$ cat src/rtl/syscall_sequencer_if.sv
// ---------------------------------------------------------------------------
// syscall_sequencer_if
//   Bus bundle between the SYSCALL sequencer and its two peers: the data
//   memory word-read port (req/ack) and the console character stream
//   (valid/ready).
//
//   Signals
//     mem_req     sequencer -> memory   word read request
//     mem_addr    sequencer -> memory   word-aligned byte address (ADDR_W)
//     mem_ack     memory -> sequencer   read data valid this cycle
//     mem_rdata   memory -> sequencer   32-bit read word
//     char_out    sequencer -> console  character byte
//     char_valid  sequencer -> console  character valid
//     char_ready  console -> sequencer  console accepts character
//
//   Modports
//     master  the sequencer side
//     slave   the memory/console side
// ---------------------------------------------------------------------------
interface syscall_sequencer_if #(
  parameter int ADDR_W = 32
);
  logic              mem_req;
  logic [ADDR_W-1:0] mem_addr;
  logic              mem_ack;
  logic [31:0]       mem_rdata;
  logic [7:0]        char_out;
  logic              char_valid;
  logic              char_ready;

  modport master (
    output mem_req,
    output mem_addr,
    input  mem_ack,
    input  mem_rdata,
    output char_out,
    output char_valid,
    input  char_ready
  );

  modport slave (
    input  mem_req,
    input  mem_addr,
    output mem_ack,
    output mem_rdata,
    input  char_out,
    input  char_valid,
    output char_ready
  );
endinterface

$ cat src/rtl/syscall_sequencer.sv
// ---------------------------------------------------------------------------
// syscall_sequencer
//   Clocked multi-cycle handler for the SYSCALL instruction. While a service
//   is in progress it holds the PC and register file (stall). The
//   print-string service (v0 = 4) walks a NUL-terminated string in data
//   memory one byte per word fetch and pushes each character to the console.
//   Service v0 = 10 halts the program for good. Any other service pulses
//   unsup and retires the instruction.
//
//   Optional build macro
//     SYSCALL_PRINT_HEX_EN  when defined, service v0 = 34 prints a0 as eight
//                           lowercase hex digits (MSB nibble first) without
//                           touching memory. When undefined, v0 = 34 is
//                           unsupported like any other unknown service.
//
//   Parameters
//     MAX_LEN  max characters emitted by one print-string (truncates)
//     ADDR_W   memory address width
//
//   Ports
//     clk      system clock, rising edge
//     reset    asynchronous active-high reset
//     syscall  decoder flag, high while a SYSCALL is the current instruction
//     vreg     $v0 read port, selects the service
//     areg     $a0 read port, string base address / hex value
//     bus      memory req/ack port and console valid/ready stream (master)
//     stall    freeze PC and register writes
//     halt     sticky, program finished
//     unsup    one-cycle pulse on an unsupported service number
// ---------------------------------------------------------------------------
module syscall_sequencer #(
  parameter int MAX_LEN = 256,
  parameter int ADDR_W  = 32
) (
  input  logic                clk,
  input  logic                reset,
  input  logic                syscall,
  input  logic [31:0]         vreg,
  input  logic [31:0]         areg,
  syscall_sequencer_if.master bus,
  output logic                stall,
  output logic                halt,
  output logic                unsup
);

  localparam int CNT_W = (MAX_LEN < 2) ? 1 : $clog2(MAX_LEN + 1);

  localparam logic [2:0] ST_IDLE  = 3'd0;
  localparam logic [2:0] ST_FETCH = 3'd1;
  localparam logic [2:0] ST_WAIT  = 3'd2;
  localparam logic [2:0] ST_EMIT  = 3'd3;
  localparam logic [2:0] ST_DONE  = 3'd4;
  localparam logic [2:0] ST_HALT  = 3'd5;

  localparam logic [31:0] SVC_PRINT_STR = 32'd4;
  localparam logic [31:0] SVC_EXIT      = 32'd10;
`ifdef SYSCALL_PRINT_HEX_EN
  localparam logic [31:0] SVC_PRINT_HEX = 32'd34;
`endif

  // Big-endian byte lane: address offset 0 is the most significant byte.
  function automatic logic [7:0] lane_byte(input logic [31:0] word,
                                           input logic [1:0]  lane);
    logic [7:0] b;
    case (lane)
      2'd0:    b = word[31:24];
      2'd1:    b = word[23:16];
      2'd2:    b = word[15:8];
      default: b = word[7:0];
    endcase
    return b;
  endfunction

`ifdef SYSCALL_PRINT_HEX_EN
  // Lowercase ASCII hex digit.
  function automatic logic [7:0] hex_ascii(input logic [3:0] nib);
    logic [7:0] c;
    if (nib < 4'd10) c = 8'h30 + {4'd0, nib};
    else             c = 8'h57 + {4'd0, nib};   // 'a' - 10
    return c;
  endfunction
`endif

  logic [2:0]        state_q, state_d;
  logic [ADDR_W-1:0] ptr_q,   ptr_d;
  logic [CNT_W-1:0]  cnt_q,   cnt_d;
  logic [7:0]        char_q,  char_d;
  logic              halt_q,  halt_d;
  logic              unsup_q, unsup_d;
`ifdef SYSCALL_PRINT_HEX_EN
  logic              hex_mode_q, hex_mode_d;
  logic [31:0]       hex_q,      hex_d;
  logic [2:0]        hex_cnt_q,  hex_cnt_d;
`endif

  logic       mem_req_w;
  logic [7:0] rd_byte;

  assign rd_byte = lane_byte(bus.mem_rdata, ptr_q[1:0]);

  always_comb begin
    state_d = state_q;
    ptr_d   = ptr_q;
    cnt_d   = cnt_q;
    char_d  = char_q;
    halt_d  = halt_q;
    unsup_d = 1'b0;
`ifdef SYSCALL_PRINT_HEX_EN
    hex_mode_d = hex_mode_q;
    hex_d      = hex_q;
    hex_cnt_d  = hex_cnt_q;
`endif
    case (state_q)
      ST_IDLE: begin
        if (syscall && !halt_q) begin
          ptr_d = ADDR_W'(areg);
          cnt_d = '0;
`ifdef SYSCALL_PRINT_HEX_EN
          hex_mode_d = 1'b0;
`endif
          if (vreg == SVC_PRINT_STR) begin
            state_d = ST_FETCH;
          end else if (vreg == SVC_EXIT) begin
            halt_d  = 1'b1;
            state_d = ST_HALT;
`ifdef SYSCALL_PRINT_HEX_EN
          end else if (vreg == SVC_PRINT_HEX) begin
            // First digit goes straight out; hex_q holds the remaining
            // nibbles left-justified so the next digit is always [31:28].
            hex_mode_d = 1'b1;
            char_d     = hex_ascii(areg[31:28]);
            hex_d      = areg << 4;
            hex_cnt_d  = 3'd0;
            state_d    = ST_EMIT;
`endif
          end else begin
            unsup_d = 1'b1;
            state_d = ST_DONE;
          end
        end
      end

      ST_FETCH: begin
        state_d = ST_WAIT;
      end

      ST_WAIT: begin
        if (bus.mem_ack) begin
          if (rd_byte == 8'h00) begin
            state_d = ST_DONE;
          end else begin
            char_d  = rd_byte;
            state_d = ST_EMIT;
          end
        end
      end

      ST_EMIT: begin
        if (bus.char_ready) begin
`ifdef SYSCALL_PRINT_HEX_EN
          if (hex_mode_q) begin
            char_d    = hex_ascii(hex_q[31:28]);
            hex_d     = hex_q << 4;
            hex_cnt_d = hex_cnt_q + 3'd1;
            state_d   = (hex_cnt_q == 3'd7) ? ST_DONE : ST_EMIT;
          end else
`endif
          begin
            // The word is re-fetched for every byte; nothing is cached.
            ptr_d   = ptr_q + ADDR_W'(1);
            cnt_d   = cnt_q + CNT_W'(1);
            state_d = ((cnt_q + CNT_W'(1)) == CNT_W'(MAX_LEN)) ? ST_DONE
                                                               : ST_FETCH;
          end
        end
      end

      // Retire cycle: stall drops so the PC advances; syscall is ignored.
      ST_DONE: begin
        state_d = ST_IDLE;
      end

      ST_HALT: begin
        state_d = ST_HALT;
      end

      default: begin
        state_d = ST_IDLE;
      end
    endcase
  end

  always_ff @(posedge clk or posedge reset) begin
    if (reset) begin
      state_q <= ST_IDLE;
      ptr_q   <= '0;
      cnt_q   <= '0;
      char_q  <= 8'h00;
      halt_q  <= 1'b0;
      unsup_q <= 1'b0;
`ifdef SYSCALL_PRINT_HEX_EN
      hex_mode_q <= 1'b0;
      hex_q      <= '0;
      hex_cnt_q  <= '0;
`endif
    end else begin
      state_q <= state_d;
      ptr_q   <= ptr_d;
      cnt_q   <= cnt_d;
      char_q  <= char_d;
      halt_q  <= halt_d;
      unsup_q <= unsup_d;
`ifdef SYSCALL_PRINT_HEX_EN
      hex_mode_q <= hex_mode_d;
      hex_q      <= hex_d;
      hex_cnt_q  <= hex_cnt_d;
`endif
    end
  end

  // Outputs decode straight from state so reset clears them immediately,
  // and mem_req / char_valid come from disjoint states.
  assign mem_req_w      = (state_q == ST_FETCH) || (state_q == ST_WAIT);
  assign bus.mem_req    = mem_req_w;
  assign bus.mem_addr   = mem_req_w ? {ptr_q[ADDR_W-1:2], 2'b00} : '0;
  assign bus.char_valid = (state_q == ST_EMIT);
  assign bus.char_out   = char_q;
  assign halt           = halt_q;
  assign unsup          = unsup_q;

  // Combinational so the SYSCALL cycle itself already holds the PC.
  assign stall = (syscall && (state_q == ST_IDLE) && !halt_q) ||
                 (state_q == ST_FETCH) || (state_q == ST_WAIT) ||
                 (state_q == ST_EMIT);

endmodule
$ cat src/flat_wrapper.sv
// flat-port wrapper written by rule: the top's interface ports become plain ports
module syscall_sequencer_flat 
#(
  parameter int MAX_LEN = 256,
  parameter int ADDR_W  = 32
)
  (clk, reset, syscall, vreg, areg, stall, halt, unsup, bus_mem_req, bus_mem_addr, bus_mem_ack, bus_mem_rdata, bus_char_out, bus_char_valid, bus_char_ready);
  syscall_sequencer_if #(.ADDR_W(ADDR_W)) bus_i ();
  input  logic clk;
  input  logic reset;
  input  logic syscall;
  input  logic [31:0] vreg;
  input  logic [31:0] areg;
  output logic stall;
  output logic halt;
  output logic unsup;
  output wire logic [$bits(bus_i.mem_req)-1:0] bus_mem_req;
  output wire logic [$bits(bus_i.mem_addr)-1:0] bus_mem_addr;
  input wire logic [$bits(bus_i.mem_ack)-1:0] bus_mem_ack;
  input wire logic [$bits(bus_i.mem_rdata)-1:0] bus_mem_rdata;
  output wire logic [$bits(bus_i.char_out)-1:0] bus_char_out;
  output wire logic [$bits(bus_i.char_valid)-1:0] bus_char_valid;
  input wire logic [$bits(bus_i.char_ready)-1:0] bus_char_ready;
  assign bus_mem_req = bus_i.mem_req;
  assign bus_mem_addr = bus_i.mem_addr;
  assign bus_i.mem_ack = bus_mem_ack;
  assign bus_i.mem_rdata = bus_mem_rdata;
  assign bus_char_out = bus_i.char_out;
  assign bus_char_valid = bus_i.char_valid;
  assign bus_i.char_ready = bus_char_ready;
  syscall_sequencer #(.MAX_LEN(MAX_LEN), .ADDR_W(ADDR_W)) u_core (.clk(clk), .reset(reset), .syscall(syscall), .vreg(vreg), .areg(areg), .bus(bus_i), .stall(stall), .halt(halt), .unsup(unsup));
endmodule
$ cat config.mk
export PLATFORM = asap7
export DESIGN_NAME = syscall_sequencer_flat
export DESIGN_NICKNAME = d
export VERILOG_FILES = /design/src/rtl/syscall_sequencer_if.sv /design/src/rtl/syscall_sequencer.sv /design/src/flat_wrapper.sv
export SDC_FILE = /design/constraint.sdc
export NUM_CORES = 1
export LEC_CHECK = 0
export ABC_CLOCK_PERIOD_IN_PS = 640
export BUFFER_PORTS_ARGS = -buffer_cell BUFx2_ASAP7_75t_R
export CORE_ASPECT_RATIO = 1.5
export CORE_MARGIN = 2
export CORE_UTILIZATION = 28
export CORNER = TC
export DETAILED_ROUTE_END_ITERATION = 16
export PLACE_DENSITY = 0.5
export SLEW_MARGIN = 10
export SYNTH_ARGS = -nofsm -noshare
export SYNTH_HDL_FRONTEND = slang
export SYNTH_SLANG_ARGS = --single-unit
export TNS_END_PERCENT = 1
$ cat constraint.sdc
# times in ps, capacitances in fF
create_clock -name clk -period 640 [get_ports clk]
set_clock_uncertainty 20 [all_clocks]
set_input_delay 64 -clock clk [delete_from_list [all_inputs] [get_ports clk]]
set_output_delay 64 -clock clk [all_outputs]
set_load 1 [all_outputs]
==> results.yml <==
cells_and_area:
  final_util_pct: 36.4
  area.growth.synth_to_final_pct: 26.4
  stdcell_area_um2: 76.3
  final_layout_size_suffix_gt1_share_pct: 41.6
  register_area_um2: 20.5
  nNetsFinal: 746
  multi_input_area_um2: 35.6
  n_fill_cell: 1083
  antenna_cells: 0
  fin_cells: 775
synth:
  synth.yosys.seq_area_share_pct: 33.9
  synth_cell_type_count: 33
  synth_top_cells_by_area: "DFFASRHQNx1 (34%), OAI21x1 (5.6%), OA21x2 (5.6%)"
  synthCells: 461
  synth_top_cells_by_count: "DFFASRHQNx1 (54), AO21x1 (38), INVx1 (38)"
  yosys.area.top_type_share_pct: 33.9
  synth_area_um2: 60.3
  yosys.area.top_type: "DFFASRHQNx1"
  postSynthAreaPerCell_um2: 0.131
  synth_ff_type: "DFFASRHQNx1"
  ys_ff_latch: 54
  synth.most_common_cell: "DFFASRHQNx1"
  yosysWarnings: 1
  async_reset_ff_share_pct: 100
worst_setup_path:
  reg2reg_depth: 8
  path_buf_inv: 4
  worstSetupPathType: "reg2out"
  worstPathMaxFanout: 47
  rr_startpoint: "u_core.state_q[2]"
  reg2reg_slack_ps: 149
  end_kind: "output port"
  cpPeakStageDelay_ps: 101
  critPathLaunchType: "flop"
  cp.arrival_ps: 411
  slowest_stage: "DFFASRHQNx1"
  cp_top_family: "buffers and inverters"
  rr_endpoint: "u_core.cnt_q[7]"
  worstPathCellList: "INVx1 > OR3x1 > INVx2 > BUFx3 > BUFx2"
  crit_required_ps: 556
clocking:
  clock_latency_ps: 60
  postCtsHoldBufs: 3
  postCtsSetupBuffers: 0
  htree_num_levels: 2
  clk_transition_reported_paths_ps: 31
  cts.root.buffer_cell: "BUFx4"
  clockBufferDepth: 2
  cts_tree: "built"
  cts.sinks: 54
  cts_resized: 0
  numCtsBuffers: 5
global_route:
  grt_pass1_vias: 4998
  grt_overflow: 0
  grt_pass1_wl_um: 2670
  grt_max_degree: 55
  grt_usage_pct: 5.89
floorplanning:
  ios: 146
  fp.coreArea_um2: 209
  start_util_pct: 28.8
  std_cell_rows: 65
  die_w_um: 16.0
  die_h_um: 22.0
  dieArea_um2: 351
route:
  wl_per_cell_um: 2.25
  ant_nets: 0
  route.detailed.drc: 0
  drt-m2-wl_um: 587
  wl_um: 1750
  vias_per_cell: 6.60
  drtPass1Iterations: 4
  top_layer: "M5"
  wl_m4_um: 142
  dr_wl_m3_um: 853
  first_iter_violations: 76
  vias: 5115
sta:
  period_share_pct: 77.4
  tns_ps: 0
  setup_viol: 0
  relSlewSlack_pct: 37.2
  fin_crit_ps: 495
  rsz0062_at_grt: "false"
  slew_violations: 0
  worst_pin_slew_ps: 201
  fmax_mhz: 2020
  hold_viol_final: 0
placement:
  port_buffers: 143
  place_area_um2: 75.3
  place_hpwl_um: 1390
  gp_congestion: 0.544
  dpl.cell_count: 764
power_and_ir_drop:
  p_leak_nw: 53.4
  finalPower_uw: 646
  powerDensity_nw_per_um2: 8470
  ir_worst_vdd_mv: 1.37
hold_path:
  min-delay-start: "areg[3]"
  min_path_type: "in2reg"
  hold_end: "u_core.ptr_q[3]"
  whs_path_depth: 3
outcome:
  status: "finished clean"
flow_run:
  max_cap_violations: 0
[registers in the layout, summed over array words and instances (netlist names)]
register             flops
u_core.halt              1
u_core.bus.char_out      8
u_core.unsup             1
u_core.ptr_q            32
u_core.cnt_q             9
u_core.state_q           3
[report_power, final]
group	total (mW)	internal (mW)	switching, mW
logic	0.376	0.189	0.187
clock network	0.0497	0.0167	0.0330
registers	0.221	0.158	0.0628
[cells by family after synthesis]
group,synth area share (%)
AO/OA/AOI/OAI,31.5
other,0.145
buffers and inverters,6.98
XOR/XNOR,0.532
AND/OR/NAND/NOR,26.9
flip-flops,33.9
[worst min-delay path: cells and delay by family]
kind / cells / cell delay [ps]
buf+inv: 1 / 16
compound gates: 2 / 20
[layer usage]
layer,GRT usage [%],vias up
M1,-,1955
M5,3.41,0
M6,0,0
M7,0,-
M2,11.1,2764
M4,2.01,127
M3,12.2,269
[worst max path at each step]
| stage | cells after the start | start | end |
|---|---|---|---|
| floorplan | 8 | u_core.ptr_q[4] | u_core.ptr_q[28] |
| global placement | 8 | u_core.state_q[2] | u_core.cnt_q[7] |
| detailed placement | 8 | u_core.state_q[2] | u_core.cnt_q[7] |
| CTS | 5 | u_core.state_q[2] | bus_char_valid |
| global route | 5 | u_core.state_q[2] | bus_char_valid |
| finish | 5 | u_core.state_q[2] | bus_char_valid |
[layout by cell type, fill, tap and decap left out, types with 11 or more instances in the layout]
cell,n
OAI21x1,29
OR4x1,11
AOI22x1,14
DFFASRHQNx1,54
INVx1,36
AO21x1,38
NOR2x1,33
OA21x2,33
NAND2x1,12
AND2x2,25
TIEHIx1,54
AO211x2,14
OR2x2,13
AND3x1,26
BUFx2,148
OR3x1,37
[metrics by stage]
step           hold WS (ps)  worst slack [ps]
3_3_place_gp           44.3               151
6_report               1.08               145
5_1_grt               0.634               128
2_1_floorplan          40.0               262
4_1_cts               0.318               145
3_5_place_dp           44.2               147
[final cells by class]
cell class	instances	area share (%)
timing repair buffer	156	15.2
clock buffer	6	0.765
tie	56	3.21
clock inverter	1	0.115
inverter	38	2.22
sequential	54	26.8
tap	130	4.97
multi-input combinational	334	46.6
Note: power is estimated with default switching activity, not from simulation.
